$ cat config.mk
export PLATFORM = asap7
export DESIGN_NAME = select_unit_pipelined
export DESIGN_NICKNAME = d
export VERILOG_FILES = /design/src/rtl/select_unit_pipelined.sv
export SDC_FILE = /design/constraint.sdc
export NUM_CORES = 1
export LEC_CHECK = 0
export BUFFER_PORTS_ARGS = -buffer_cell BUFx2_ASAP7_75t_R
export CORE_ASPECT_RATIO = 1.2
export CORE_MARGIN = 1.5
export CORE_UTILIZATION = 40
export CORNER = TC
export CTS_CLUSTER_SIZE = 12
export DETAILED_ROUTE_END_ITERATION = 10
export PLACE_DENSITY_LB_ADDON = 0.2
export SLEW_MARGIN = 10
export SYNTH_ARGS = -nofsm -noshare
export SYNTH_HDL_FRONTEND = slang
export SYNTH_SLANG_ARGS = --single-unit
$ cat constraint.sdc
# times in ps, capacitances in fF
create_clock -name clk -period 500 [get_ports clk]
set_clock_uncertainty 15 [all_clocks]
set_input_delay 25 -clock clk [delete_from_list [all_inputs] [get_ports clk]]
set_output_delay 25 -clock clk [all_outputs]
set_load 2 [all_outputs]
$ cat src/rtl/select_unit_pipelined.sv
// Pipelined minimum-energy path selector: registered comparison tree over N_B
// candidates, global-stall valid/ready pipeline, S = ceil(levels / LVL_PER_STG).
module select_unit_pipelined #(
   parameter int N_B         = 8,
   parameter int H_DEPTH     = 4,
   parameter int B_WIDTH     = 8,
   parameter int LVL_PER_STG = 2,
   localparam int IDX_W      = (N_B > 1) ? $clog2(N_B) : 1
) (
   input  logic                         clk,
   input  logic                         rst,
   input  logic                         in_valid,
   output logic                         in_ready,
   input  logic [N_B*2*B_WIDTH-1:0]     path_energies,
   input  logic [N_B*2*H_DEPTH-1:0]     path_histories,
   output logic                         out_valid,
   input  logic                         out_ready,
   output logic [2*B_WIDTH-1:0]         selected_path_energy,
   output logic [2*H_DEPTH-1:0]         selected_path_history,
   output logic [IDX_W-1:0]             selected_index
);

   localparam int EW     = 2 * B_WIDTH;
   localparam int HW     = 2 * H_DEPTH;
   localparam int LEVELS = (N_B > 1) ? $clog2(N_B) : 0;
   localparam int P      = 1 << LEVELS;
   localparam int S      = (LEVELS == 0) ? 1 : (LEVELS + LVL_PER_STG - 1) / LVL_PER_STG;

   logic         stall;
   logic [S-1:0] vld;

   assign stall     = out_valid & ~out_ready;
   assign in_ready  = ~stall;
   assign out_valid = vld[S-1];

   always_ff @(posedge clk) begin
      if (rst) begin
         vld <= '0;
      end else if (!stall) begin
         vld[0] <= in_valid;
         for (int s = 1; s < S; s++) begin
            vld[s] <= vld[s-1];
         end
      end
   end

   // Level 0 holds the leaves; level l reduces pairs of level l-1. A level is
   // registered when it closes a stage (every LVL_PER_STG levels, and the root).
   for (genvar l = 0; l <= LEVELS; l++) begin : g_lvl
      localparam int NN  = P >> l;
      localparam bit BND = (l == LEVELS) || ((l != 0) && ((l % LVL_PER_STG) == 0));

      logic [EW-1:0]    c_e [NN];
      logic [HW-1:0]    c_h [NN];
      logic [IDX_W-1:0] c_i [NN];
      logic [EW-1:0]    t_e [NN];
      logic [HW-1:0]    t_h [NN];
      logic [IDX_W-1:0] t_i [NN];

      if (l == 0) begin : g_leaf
         for (genvar n = 0; n < NN; n++) begin : g_n
            if (n < N_B) begin : g_real
               assign c_e[n] = path_energies[n*EW +: EW];
               assign c_h[n] = path_histories[n*HW +: HW];
               assign c_i[n] = IDX_W'(n);
            end else begin : g_pad
               assign c_e[n] = '1;
               assign c_h[n] = '0;
               assign c_i[n] = '0;
            end
         end
      end else begin : g_node
         for (genvar n = 0; n < NN; n++) begin : g_n
            // Ties go left: the left subtree always carries the lower indices,
            // and pads only ever sit to the right of every real leaf.
            logic sel_a;
            assign sel_a  = (g_lvl[l-1].t_e[2*n] <= g_lvl[l-1].t_e[2*n+1]);
            assign c_e[n] = sel_a ? g_lvl[l-1].t_e[2*n] : g_lvl[l-1].t_e[2*n+1];
            assign c_h[n] = sel_a ? g_lvl[l-1].t_h[2*n] : g_lvl[l-1].t_h[2*n+1];
            assign c_i[n] = sel_a ? g_lvl[l-1].t_i[2*n] : g_lvl[l-1].t_i[2*n+1];
         end
      end

      if (BND) begin : g_reg
         always_ff @(posedge clk) begin
            if (rst) begin
               for (int n = 0; n < NN; n++) begin
                  t_e[n] <= '0;
                  t_h[n] <= '0;
                  t_i[n] <= '0;
               end
            end else if (!stall) begin
               t_e <= c_e;
               t_h <= c_h;
               t_i <= c_i;
            end
         end
      end else begin : g_comb
         assign t_e = c_e;
         assign t_h = c_h;
         assign t_i = c_i;
      end
   end

   assign selected_path_energy  = g_lvl[LEVELS].t_e[0];
   assign selected_path_history = g_lvl[LEVELS].t_h[0];
   assign selected_index        = g_lvl[LEVELS].t_i[0];

endmodule

Yosys cells after proc, flatten, opt, wreduce, memory -nomap -nowiden
Index checks and enable logic that the tools add are counted.
- logic and storage cells: 41
- input bits: 196
- register bits after elaboration: 83
- latch bits: 0
- memory bits (read-only): 0
- memory bits (writable): 0
- memories: 0
- $mul: 0
- eq/ne operators: 0
- div/mod/pow operators: 0
- reductions and logical operators: 0
- bitwise operators: 3
- add/subtract/negate cells: 0
- order comparisons: 7
- shift operators: 0
- mux-type cells: 21
- operator list (cell ; count):
    16-bit less-or-equal comparator ; 7
    16-bit 2-to-1 mux ; 7
    8-bit 2-to-1 mux ; 7
    1-bit 2-to-1 mux ; 4
    2-bit 2-to-1 mux ; 2
    3-bit 2-to-1 mux ; 1
    1-bit NOT ; 2
    1-bit bitwise AND ; 1

Longest topological paths before layout
Gate-level depths: netlist (run 1).
- depth after elaboration: 4
- gate-level depth with buffers: 17
- mapped depth without buffers: 13

Least setup slack after synthesis (run 1)
No wires, ideal clock.
- path kind: input -> register
- start: input path_energies[86]
- end: register g_lvl[2].t_e[14] (netlist bit)
- path slack: -37.5 ps
- arrival: 501.1 ps
- stages on the path: 15
- cell sequence: XNOR2x2 -> OA211x2 -> OA211x2 -> OAI21x1 -> AOI221x1 -> BUFx2 -> OA21x2 -> AOI21x1 -> XNOR2x2 -> OR5x1 -> OA21x2 -> OA31x2 -> BUFx3 -> OR3x1 -> NAND3x1
- cells in the longest elaborated chain, start to end: 4
- ends and longest elaborated chain (what ; RTL line ; RTL):
    start: declaration ; 14 ; input logic [N_B*2*B_WIDTH-1:0] path_energies,
    16-bit less-or-equal comparator ; 77 ; assign sel_a = (g_lvl[l-1].t_e[2*n] <= g_lvl[l-1].t_e[2*n+1]);
    16-bit 2-to-1 mux (*) ; 78 ; assign c_e[n] = sel_a ? g_lvl[l-1].t_e[2*n] : g_lvl[l-1].t_e[2*n+1];
    16-bit less-or-equal comparator ; 77 ;
    16-bit 2-to-1 mux (*) ; 78 ;
    end signal: indexed assignment ; 88 ; t_e[n] <= '0;
    end signal: assignment ; 93 ; t_e <= c_e;
    end: declaration ; 56 ; logic [EW-1:0] t_e [NN];
Mark *: on every way between the ends. The rest lies on a longest branch, timed or not.
A chain may end at the register's enable or synchronous reset.

Worst setup path after layout (run 1)
- start: input path_energies[58]
- end: register g_lvl[2].t_e[25] (netlist bit)
Same word-level chain as after synthesis.

==> results of run 1 <==
## logic make-up after synthesis
group,share of synthesized area
AOI/OAI and AO/OA,0.3501
and+or+nand+nor,0.2685
buffers and inverters,0.08902
DFF,0.1732
xor gates and xnor gates,0.09071
adders and majority gates,0.02851
## area by class of cell
class	instances	area [um2]
sequential	82	23.91
tap	148	4.316
inverter	153	6.736
timing repair buffer	577	47.79
clock inverter	3	0.2916
multi-input combinational	920	102.2
fill	2003	150.5
clock buffer	13	1.983
## stage by stage
step	util	setup slack, ps
floorplan	-	-23.19
global placement	0.5391	-50.44
detailed placement	0.5391	-55.54
CTS	0.5506	6.679
global route	0.5544	-2.290
finish	0.5544	6.489
## worst max-delay path, cell delays in order
cell and delay [ps]:
BUFx2 19, XNOR2x1 22, OA211x2 29, AND4x1 37
OA21x2 31, OAI21x1 21, BUFx6f 25, AO21x1 27
OA211x2 40, OR4x1 36, OR4x1 39, OR5x1 54
AO21x2 38, BUFx3 25, OA211x2 36, AO221x1 32
## synthesized netlist by cell type
| cell type | number | share of area |
|---|---|---|
| INVx1 | 151 | 0.048 |
| AO21x1 | 112 | 0.071 |
| AND2x2 | 90 | 0.057 |
| AND3x1 | 90 | 0.057 |
| DFFHQNx1 | 82 | 0.17 |
| NOR2x1 | 72 | 0.046 |
| OA211x2 | 69 | 0.058 |
| AO221x1 | 62 | 0.065 |
| BUFx2 | 60 | 0.032 |
| OA21x2 | 55 | 0.041 |
| NAND2x1 | 54 | 0.034 |
| XNOR2x2 | 49 | 0.057 |
| OR3x1 | 48 | 0.030 |
| MAJx2 | 30 | 0.029 |
| AOI21x1 | 29 | 0.024 |
| AND4x1 | 20 | 0.015 |
| AO22x1 | 17 | 0.016 |
| XOR2x2 | 16 | 0.019 |
| AOI22x1 | 13 | 0.014 |
| XNOR2x1 | 12 | 0.015 |
| AOI211x1 | 11 | 0.014 |
| AOI221x1 | 7 | 0.010 |
| BUFx3 | 7 | 0.0044 |
| NAND3x1 | 7 | 0.0081 |
| NOR3x1 | 7 | 0.0081 |
| OAI21x1 | 7 | 0.0059 |
| OR4x1 | 7 | 0.0052 |
| OR2x2 | 6 | 0.0038 |
| AO31x2 | 5 | 0.0084 |
| OA22x2 | 5 | 0.0053 |
| BUFx6f | 4 | 0.0042 |
| OR5x1 | 4 | 0.0034 |
| AO32x1 | 3 | 0.0025 |
| OA31x2 | 3 | 0.0048 |
| OAI22x1 | 3 | 0.0032 |
| AO211x2 | 2 | 0.0034 |
| AO21x2 | 2 | 0.0015 |
| INVx2 | 2 | 0.00084 |
| AND5x1 | 1 | 0.00084 |
| AO33x2 | 1 | 0.0011 |
## routing by layer
layer / part of all wire / wire, um
M2: 0.39 / 1537
M3: 0.48 / 1870
M4: 0.091 / 359
M5: 0.043 / 168
M6: 0 / 0
M7: 0 / 0
## flip-flops by register name, summed over array words and instances, names as in the netlist
register / count
g_lvl.t_e: 32
g_lvl.t_h: 16
selected_index: 3
vld: 2
selected_path_history: 8
selected_path_energy: 16
g_lvl.t_i: 5
## power breakdown
part	switching (mW)	internal [mW]	leakage [nW]
Clock	0.0731	0.0811	3.07
Combinational	0.314	0.407	141
Sequential	0.0328	0.275	18.5
Total	0.420	0.763	162
## timing repair
item	CTS	global route
hold buffers	22	4
endpoints found under the hold margin	14	4
setup buffers	0	6
setup endpoints to repair	0	7
gates resized for setup	0	7
## worst max path at each step
stage / end / cells after the start
2_1_floorplan: g_lvl[2].t_e[14]$_SDFFE_PP0N_ / 15
3_3_place_gp: g_lvl[2].t_h[1]$_SDFFE_PP0N_ / 16
3_5_place_dp: g_lvl[2].t_h[0]$_SDFFE_PP0N_ / 16
4_1_cts: g_lvl[2].t_h[8]$_SDFFE_PP0N_ / 17
5_1_grt: g_lvl[2].t_e[25]$_SDFFE_PP0N_ / 17
6_report: g_lvl[2].t_e[25]$_SDFFE_PP0N_ / 16
## layout by cell type, fill, tap and decap left out, types with 51 or more instances in the layout
cell type and instances:
AND2x2 90, AND3x1 90, AO21x1 111, AO221x1 61, BUFx2 249, BUFx3 313
DFFHQNx1 82, INVx1 150, NAND2x1 51, NOR2x1 72, OA211x2 69, OA21x2 56
==> results.toml, run 1 <==
[grt]
pin_count_of_the_biggest_net_entering_global_routing = 84
grt.m3_usage = 0.2015
grt.total_usage = 0.09822
m2_usage = 0.2225
global_route.usage.m4 = 0.02574
grt_most_used_layer = "M2"
grt.overflow.total = 0
grt_first_pass_wirelength_mm = 6.051
vias_in_the_first_global_route = 12350

[drt]
post-route-drc-count = 0
detail_route.iter0.violations = 266
number_of_vias_in_the_routed_layout = 13345
finalWirelength_mm = 3.935
first_pass_iters = 4
drt-wirelength-per-cell_um = 2.075
routed_via_density = 7.039
ant_nets = 0

[final_layout]
diodes = 0
final_layout_size_suffix_gt1_frac = 0.5349
post_layout_nonfiller_instances = 1896
layout.nets = 1939
syn_to_final_growth_pct = 35.59
final_design_area_no_fill_um2 = 187.2

[power_and_ir_drop]
finalPower_mw = 1.183
ratio_of_total_power_to_cell_area_nw_per_um2 = 6318
vdd.ir_drop.worst_mv = 2.394
p_leak_nw = 162.5

[floorplanning]
die_h_um = 23.35
chipWidth_um = 19.96
die_area_um2 = 466.1
initial_utilization = 0.4089
floorplan.io_pins = 225
fp-row-count = 74
core_area_um2 = 337.7

[clock_tree]
cts_tree = "done"
htree_num_levels = 3
clk_pin_slew_worst_paths_ps = 26
clk_latency_ps = 67
deepest_clock_path_buffer_count = 2
clock_root_buffer = "BUFx4"
tritoncts.num_buffers = 9
cts.sink_count = 82

[worst_setup_path]
cp.required_ps = 545
r2r.worst_path.cells = 14
crit_path_end_kind = "register"
worst_reg2reg_path_startpoint = "g_lvl[2].t_e[17]$_SDFFE_PP0N_"
critical_path_peak_fanout = 5
cp.arrival_ps = 538
crit-reg2reg-capture = "selected_path_energy[12]$_SDFFE_PP0N_"
setup.worst_path.class = "input pin to register"
crit_path_start_kind = "input pin"
startpoint = "path_energies[58]"
setup.reg_to_reg.worst_slack_ps = 50

[synthesis]
syn_area_um2 = 138.1
yosys_warnings = 1
syn_inst = 1225
avg_cell_area_syn_um2 = 0.1127
yosys_register_bits = 82
seq_area_frac_synth = 0.1732
netlist-cell-type-count = 40
nets_in_the_synthesized_netlist = 1421

[placement]
numPortBuffers = 224
post-place-cells = 1845
placed_cell_area_um2 = 182.1
gp_congestion = 0.5859
post-dp-hpwl_mm = 3.282

[worst_hold_path]
hp-start = "path_histories[47]"
hold_end = "g_lvl[2].t_h[7]$_SDFFE_PP0N_"
min_path_cells = 4
worst_hold_path_type = "input pin to register"

[sta]
min_period_ps = 493.5
top_achievable_clock_speed_mhz = 2026
timing.setup.tns_ps = 0
slew_headroom = 0.2300
final_worst_hold_slack_ps = 4.013
hold_viol_final = 0
period_share = 0.9870
finalSetupViolCount = 0
final_max_slew_viol_count = 0
worst-slew-pin-transition_ps = 246.4

[flow_run]
timing.max_cap.violations = 0

[outcome]
result_of_the_run = "complete, no violations"
(Power assumes the default switching activity.)
==> run 2, diff against run 1 <==
==> constraint.sdc (replaced) <==
# times in ps, capacitances in fF
create_clock -name clk -period 401 [get_ports clk]
set_clock_uncertainty 15 [all_clocks]
set_input_delay 20.05 -clock clk [delete_from_list [all_inputs] [get_ports clk]]
set_output_delay 20.05 -clock clk [all_outputs]
set_load 2 [all_outputs]
==> run 2 against run 1 <==
  * The flow now finishes with violations (setup timing)
  * Hold slack worse by 1.1 ps
  * Sequential share of layout area down 0.65 points
  * Largest cell class unchanged
  * Cell count up 2.5%
  * Flip-flop and latch count unchanged
  * Global-route usage up 0.16 points
  * Count of clock-buffer cells in the layout up 1
  * First-iteration DRC count up 24%
  * Design area up 5.4%
  * Routed wire length up 1.6%
  * Die area unchanged
  * Non-clock buffer count up 46
  * Utilization up 3.0 points
==> results.toml, run 2 (synthesized netlist as in run 1, its figures left out) <==
[outcome]
result_of_the_run = "complete, but fails checks"
failing_checks = "setup timing"

[placement]
numPortBuffers = 224
post-dp-hpwl_mm = 3.254
gp_congestion = 0.6024

[clock_tree]
cts_tree = "done"
clock_root_buffer = "BUFx4"
tritoncts.num_buffers = 9
clk_pin_slew_worst_paths_ps = 28
clk_latency_ps = 66
deepest_clock_path_buffer_count = 2
cts.sink_count = 82
htree_num_levels = 3

[grt]
pin_count_of_the_biggest_net_entering_global_routing = 84
grt.total_usage = 0.09978
vias_in_the_first_global_route = 12712
grt_first_pass_wirelength_mm = 6.178
m2_usage = 0.2209
global_route.usage.m4 = 0.02492
grt.m3_usage = 0.2089
grt_most_used_layer = "M2"
grt.overflow.total = 0

[floorplanning]
die_h_um = 23.35
initial_utilization = 0.4089
die_area_um2 = 466.1
fp-row-count = 74
floorplan.io_pins = 225
chipWidth_um = 19.96
core_area_um2 = 337.7

[power_and_ir_drop]
ratio_of_total_power_to_cell_area_nw_per_um2 = 8224
pwr-share-comb = 0.630
clock_network_fraction_of_total_power = 0.135
p_int_mw = 1.061
p_leak_nw = 177.4
power.switching_uw = 561.1
vdd.ir_drop.worst_mv = 3.497
seq_power_share = 0.236
finalPower_mw = 1.622
switching_share = 0.3459

[sta]
min_period_ps = 471.2
finalSetupViolCount = 75
top_achievable_clock_speed_mhz = 2122
slew_headroom = 0.2764
worst-slew-pin-transition_ps = 231.5
fin_ws_ps = -70.23
final_worst_hold_slack_ps = 2.936
grt_setup_unrepaired = "yes"
hold_viol_final = 0
final_max_slew_viol_count = 0
period_share = 1.175

[worst_setup_path]
startpoint = "path_energies[44]"
crit-reg2reg-capture = "selected_path_energy[11]$_SDFFE_PP0N_"
family_with_the_most_delay_on_the_worst_path = "compound AO/OA/AOI/OAI gates"
cp.arrival_ps = 514
setup.worst_path.class = "input pin to register"
r2r.worst_path.cells = 14
crit_path_top_delay_cell = "OR5x1"
crit_path_start_kind = "input pin"
cpPeakStageDelay_ps = 50
worstPathBufferInverterCount = 2
cp.required_ps = 444
crit_path_end_kind = "register"
crit_path_cell_trace = "BUFx12f, XNOR2x2, OA21x2, AND4x2, OA21x2, OAI21x1, BUFx6f, AO21x1, OA211x2, OR4x1, OR4x1, OR5x1, AO21x2, OA211x2, AO221x1"
setup.reg_to_reg.worst_slack_ps = -11
cp_num_cells = 15
worst_reg2reg_path_startpoint = "g_lvl[2].t_e[17]$_SDFFE_PP0N_"
critical_path_sink = "g_lvl[2].t_e[24]$_SDFFE_PP0N_"
critical_path_peak_fanout = 7

[final_layout]
mostFrequentLayoutCell = "BUFx3"
syn_to_final_growth_pct = 42.84
layout_common_cells = "331 x BUFx3, 238 x BUFx2, 149 x INVx1"
most_flops_register = "g_lvl.t_e"
layout.nets = 1987
largest_reg_flops = 32
diodes = 0
final_layout_size_suffix_gt1_frac = 0.5618

[flow_run]
timing.max_cap.violations = 0

[drt]
routed_via_density = 6.976
ant_nets = 0
detail_route.iter0.violations = 331
first_pass_iters = 4
finalWirelength_mm = 3.997
drt-wirelength-per-cell_um = 2.056
number_of_vias_in_the_routed_layout = 13562
post-route-drc-count = 0

[worst_hold_path]
worst_hold_path_type = "input pin to register"
hp-start = "path_histories[44]"
run 2: cell types whose count changed in the layout (fill, tap and decap cells not counted), sizes merged:
cell  before  now
OA31       3    4
OA21      56   57
INV      156  155
BUF      590  637
run 2: layer usage:
| layer | wire length (um) | share of wire | up-vias |
|---|---|---|---|
| M3 | 1926 | 0.48 | 700 |
| M6 | 0 | 0 | 0 |
| M2 | 1552 | 0.39 | 7208 |
| M7 | 0 | 0 | - |
| M5 | 181 | 0.045 | 2 |
| M4 | 336 | 0.084 | 147 |
| M1 | - | - | 5505 |
run 2: worst min path at each step:
stage          slack, ps  cells past startpoint                      endpoint
6_report               3                      4  g_lvl[2].t_h[4]$_SDFFE_PP0N_
5_1_grt              0.1                      4  g_lvl[2].t_h[4]$_SDFFE_PP0N_
4_1_cts              0.6                      4  g_lvl[2].t_h[3]$_SDFFE_PP0N_
3_5_place_dp          41                      2           vld[0]$_SDFFE_PP0N_
3_3_place_gp          41                      1           vld[1]$_SDFFE_PP0N_
2_1_floorplan         24                      1           vld[0]$_SDFFE_PP0N_
run 2: power by group through the flow:
stage | clock network, mW | logic, mW | registers, mW
after floorplan | 0 | 0.645 | 0.387
after global placement | 0 | 0.904 | 0.391
after detailed placement | 0 | 0.910 | 0.391
after CTS | 0.220 | 0.948 | 0.380
after global routing | 0.227 | 1.07 | 0.386
final | 0.218 | 1.02 | 0.382
run 2: what timing repair did:
action / 4_1_cts / 5_1_grt
resized for setup: 77 / 46
hold buffers: 31 / 2
endpoints found under the setup margin: 70 / 75
hold endpoints to repair: 17 / 2
gates cloned: 7 / 5
setup buffers: 6 / 6
pin swaps: 43 / 34
run 2: cell type report:
type                       count  area, um2
inverter                     153      6.751
clock inverter                 2     0.1895
multi-input combinational    922      103.9
fill                        1938      140.5
tap                          148      4.316
clock buffer                  14      2.508
sequential                    82      23.91
timing repair buffer         623      55.68
run 2: through the flow:
step,setup slack [ps],area [um2],std cells,util,setup TNS [ps]
CTS,-70.04,193.7,1932,0.5737,-3031
floorplan,-117.2,138.6,1225,-,-4955
global route,-75.99,197.2,1944,0.5840,-3788
detailed placement,-151.9,184.9,1872,0.5477,-7309
finish,-70.23,197.2,1944,0.5840,-3297
global placement,-146.8,184.9,1872,0.5477,-7036
run 2: worst register-to-register path, delay by kind of cell, from the launching register on:
family	cells	stage delay (ps)
fa+ha+maj	2	57
compound gates	6	140
buf+inv	2	42
simple gates	4	82
flops	1	64
==> run 3, diff against run 2 <==
--- a/config.mk
+++ b/config.mk
@@ -13,6 +13,7 @@
 export CTS_CLUSTER_SIZE = 12
 export DETAILED_ROUTE_END_ITERATION = 10
 export PLACE_DENSITY_LB_ADDON = 0.2
+export SETUP_SLACK_MARGIN = 5.0
 export SLEW_MARGIN = 10
 export SYNTH_ARGS = -nofsm -noshare
 export SYNTH_HDL_FRONTEND = slang
==> run 3 against run 2 <==
  * The run still ends with setup timing unresolved
  * Routed wire length rose by 0.70%
  * Sequential power barely moved
  * Count of clock-buffer cells in the layout rose by 1
  * Worst setup slack improved by 1.7 ps
  * Global-route usage rose by 0.13 points
  * Via count rose by 0.17%
  * Critical path depth rose by 1
  * Fmax rose by 0.36%
  * Sequential share of layout area barely moved
  * First-iteration DRC count rose by 10%
  * Combinational power barely moved
  * Critical path type unchanged
  * Largest power group unchanged
==> results.toml, run 3 (synthesized netlist as in run 1, its figures left out) <==
[outcome]
result_of_the_run = "complete, but fails checks"
failing_checks = "setup timing"

[drt]
number_of_vias_in_the_routed_layout = 13585
m3RoutedLength_mm = 1.978
m4RoutedLength_um = 335
detail_route.iter0.violations = 364
top_layer_used = "M5"
ant_nets = 0
routed_via_density = 6.977
detail_route.wirelength.m2_mm = 1.534
drt-wirelength-per-cell_um = 2.067
first_pass_iters = 4
post-route-drc-count = 0
finalWirelength_mm = 4.025

[power_and_ir_drop]
p_leak_nw = 178.7
finalPower_mw = 1.583
vdd.ir_drop.worst_mv = 3.323
ratio_of_total_power_to_cell_area_nw_per_um2 = 8015

[clock_tree]
clk_latency_ps = 65
cts_tree = "done"
htree_num_levels = 3
tritoncts.num_buffers = 9
clock_root_buffer = "BUFx4"
cts.sink_count = 82
deepest_clock_path_buffer_count = 2
clk_pin_slew_worst_paths_ps = 25

[grt]
grt.total_usage = 0.1011
grt.overflow.total = 0
pin_count_of_the_biggest_net_entering_global_routing = 84
grt_first_pass_wirelength_mm = 6.250
vias_in_the_first_global_route = 12890

[placement]
post-dp-hpwl_mm = 3.286
placed_cell_area_um2 = 184.5
post-place-cells = 1872
preCtsSetupSlack_ps = -148.5
gp_congestion = 0.5866
numPortBuffers = 224

[sta]
finalSetupViolCount = 61
final_max_slew_viol_count = 0
slew_headroom = 0.3202
timing.setup.tns_ps = -2869
grt_setup_unrepaired = "yes"
period_share = 1.171
min_period_ps = 469.6
top_achievable_clock_speed_mhz = 2130
worst-slew-pin-transition_ps = 217.5
hold_viol_final = 0
fin_ws_ps = -68.56

[final_layout]
final_design_area_no_fill_um2 = 197.5
final_layout_size_suffix_gt1_frac = 0.5620
largest_reg_flops = 32
diodes = 0
post_layout_nonfiller_instances = 1947
layout.nets = 1990
mostFrequentLayoutCell = "BUFx3"
most_flops_register = "g_lvl.t_e"
syn_to_final_growth_pct = 43.01
layout_common_cells = "358 x BUFx3, 209 x BUFx2, 147 x INVx1"
final.fill_count = 1898

[worst_hold_path]
worst_hold_path_type = "input pin to register"

[worst_setup_path]
cp.arrival_ps = 514
critical_path_peak_fanout = 8
crit_path_top_delay_cell = "OR5x1"
worstPathBufferInverterCount = 3
setup.worst_path.class = "input pin to register"
crit_path_start_kind = "input pin"
cpPeakStageDelay_ps = 49
crit_path_cell_trace = "BUFx12f, XNOR2x1, OA211x2, AND4x2, OA21x2, OAI21x1, BUFx6f, AO21x1, OA211x2, OR4x1, OR4x1, OR5x1, AO21x2, BUFx6f, AND3x1, AO221x1"
crit_path_end_kind = "register"
cp.required_ps = 445
family_with_the_most_delay_on_the_worst_path = "compound AO/OA/AOI/OAI gates"

[floorplanning]
die_area_um2 = 466.1
floorplan.io_pins = 225
chipWidth_um = 19.96
die_h_um = 23.35
fp-row-count = 74
core_area_um2 = 337.7
initial_utilization = 0.4089

[flow_run]
timing.max_cap.violations = 0
[run 3: layout make-up]
type | count | area [um2] | area share
inverters | 153 | 6.780 | 0.03434
clock buffers | 15 | 2.347 | 0.01189
multi-input cells | 921 | 103.4 | 0.5239
flip-flops and latches | 82 | 23.91 | 0.1211
clock inverters | 1 | 0.07290 | 0.0003692
repair buffers | 627 | 56.59 | 0.2866
well taps | 148 | 4.316 | 0.02186
[run 3: per-layer routing]
metal / global-route usage / up-vias
M1: - / 5511
M2: 0.2157 / 7206
M3: 0.2182 / 744
M4: 0.02582 / 124
M5: 0.02864 / 0
M6: 0 / 0
M7: 0 / -
[run 3: tightest hold or removal path: cells and delay by family]
family                 cells  cell delay [ps]
buffers and inverters      1               15
AO/OA/AOI/OAI              2               44
AND/OR/NAND/NOR            1               18
[run 3: worst paths after layout]
| check | start | to | slack (ps) | depth (start not counted) |
|---|---|---|---|---|
| setup / recovery | path_energies[43] | g_lvl[2].t_h[8]$_SDFFE_PP0N_ | -69 | 16 |
| hold reg to reg | vld[0]$_SDFFE_PP0N_ | vld[1]$_SDFFE_PP0N_ | 42 | 1 |
| setup reg to reg | g_lvl[2].t_e[17]$_SDFFE_PP0N_ | selected_path_history[1]$_SDFFE_PP0N_ | -5 | 14 |
| hold / removal | path_histories[57] | g_lvl[2].t_h[1]$_SDFFE_PP0N_ | 3 | 4 |
[run 3: per-stage QoR]
| step | hold slack (ps) | utilization |
|---|---|---|
| final | 2.948 | 0.5847 |
| after global routing | 0.3648 | 0.5847 |
| after CTS | 0.2038 | 0.5784 |
| after detailed placement | 41.07 | 0.5463 |
| after global placement | 40.66 | 0.5463 |
| after floorplan | 24.45 | - |
[run 3: what timing repair did]
| action | 4_1_cts | 5_1_grt |
|---|---|---|
| cloned | 9 | 2 |
| hold buffers | 30 | 0 |
| gates resized for setup | 124 | 45 |
| setup buffers | 14 | 4 |
| pin swaps | 44 | 57 |
| hold endpoints to repair | 16 | 0 |
| setup endpoints to repair | 74 | 75 |
[run 3: power by group]
group | leakage, nW | internal (mW) | switching, mW
sequential | 18.5 | 0.343 | 0.0383
combinational | 157 | 0.573 | 0.428
clock | 3.33 | 0.116 | 0.0846
total | 179 | 1.03 | 0.551
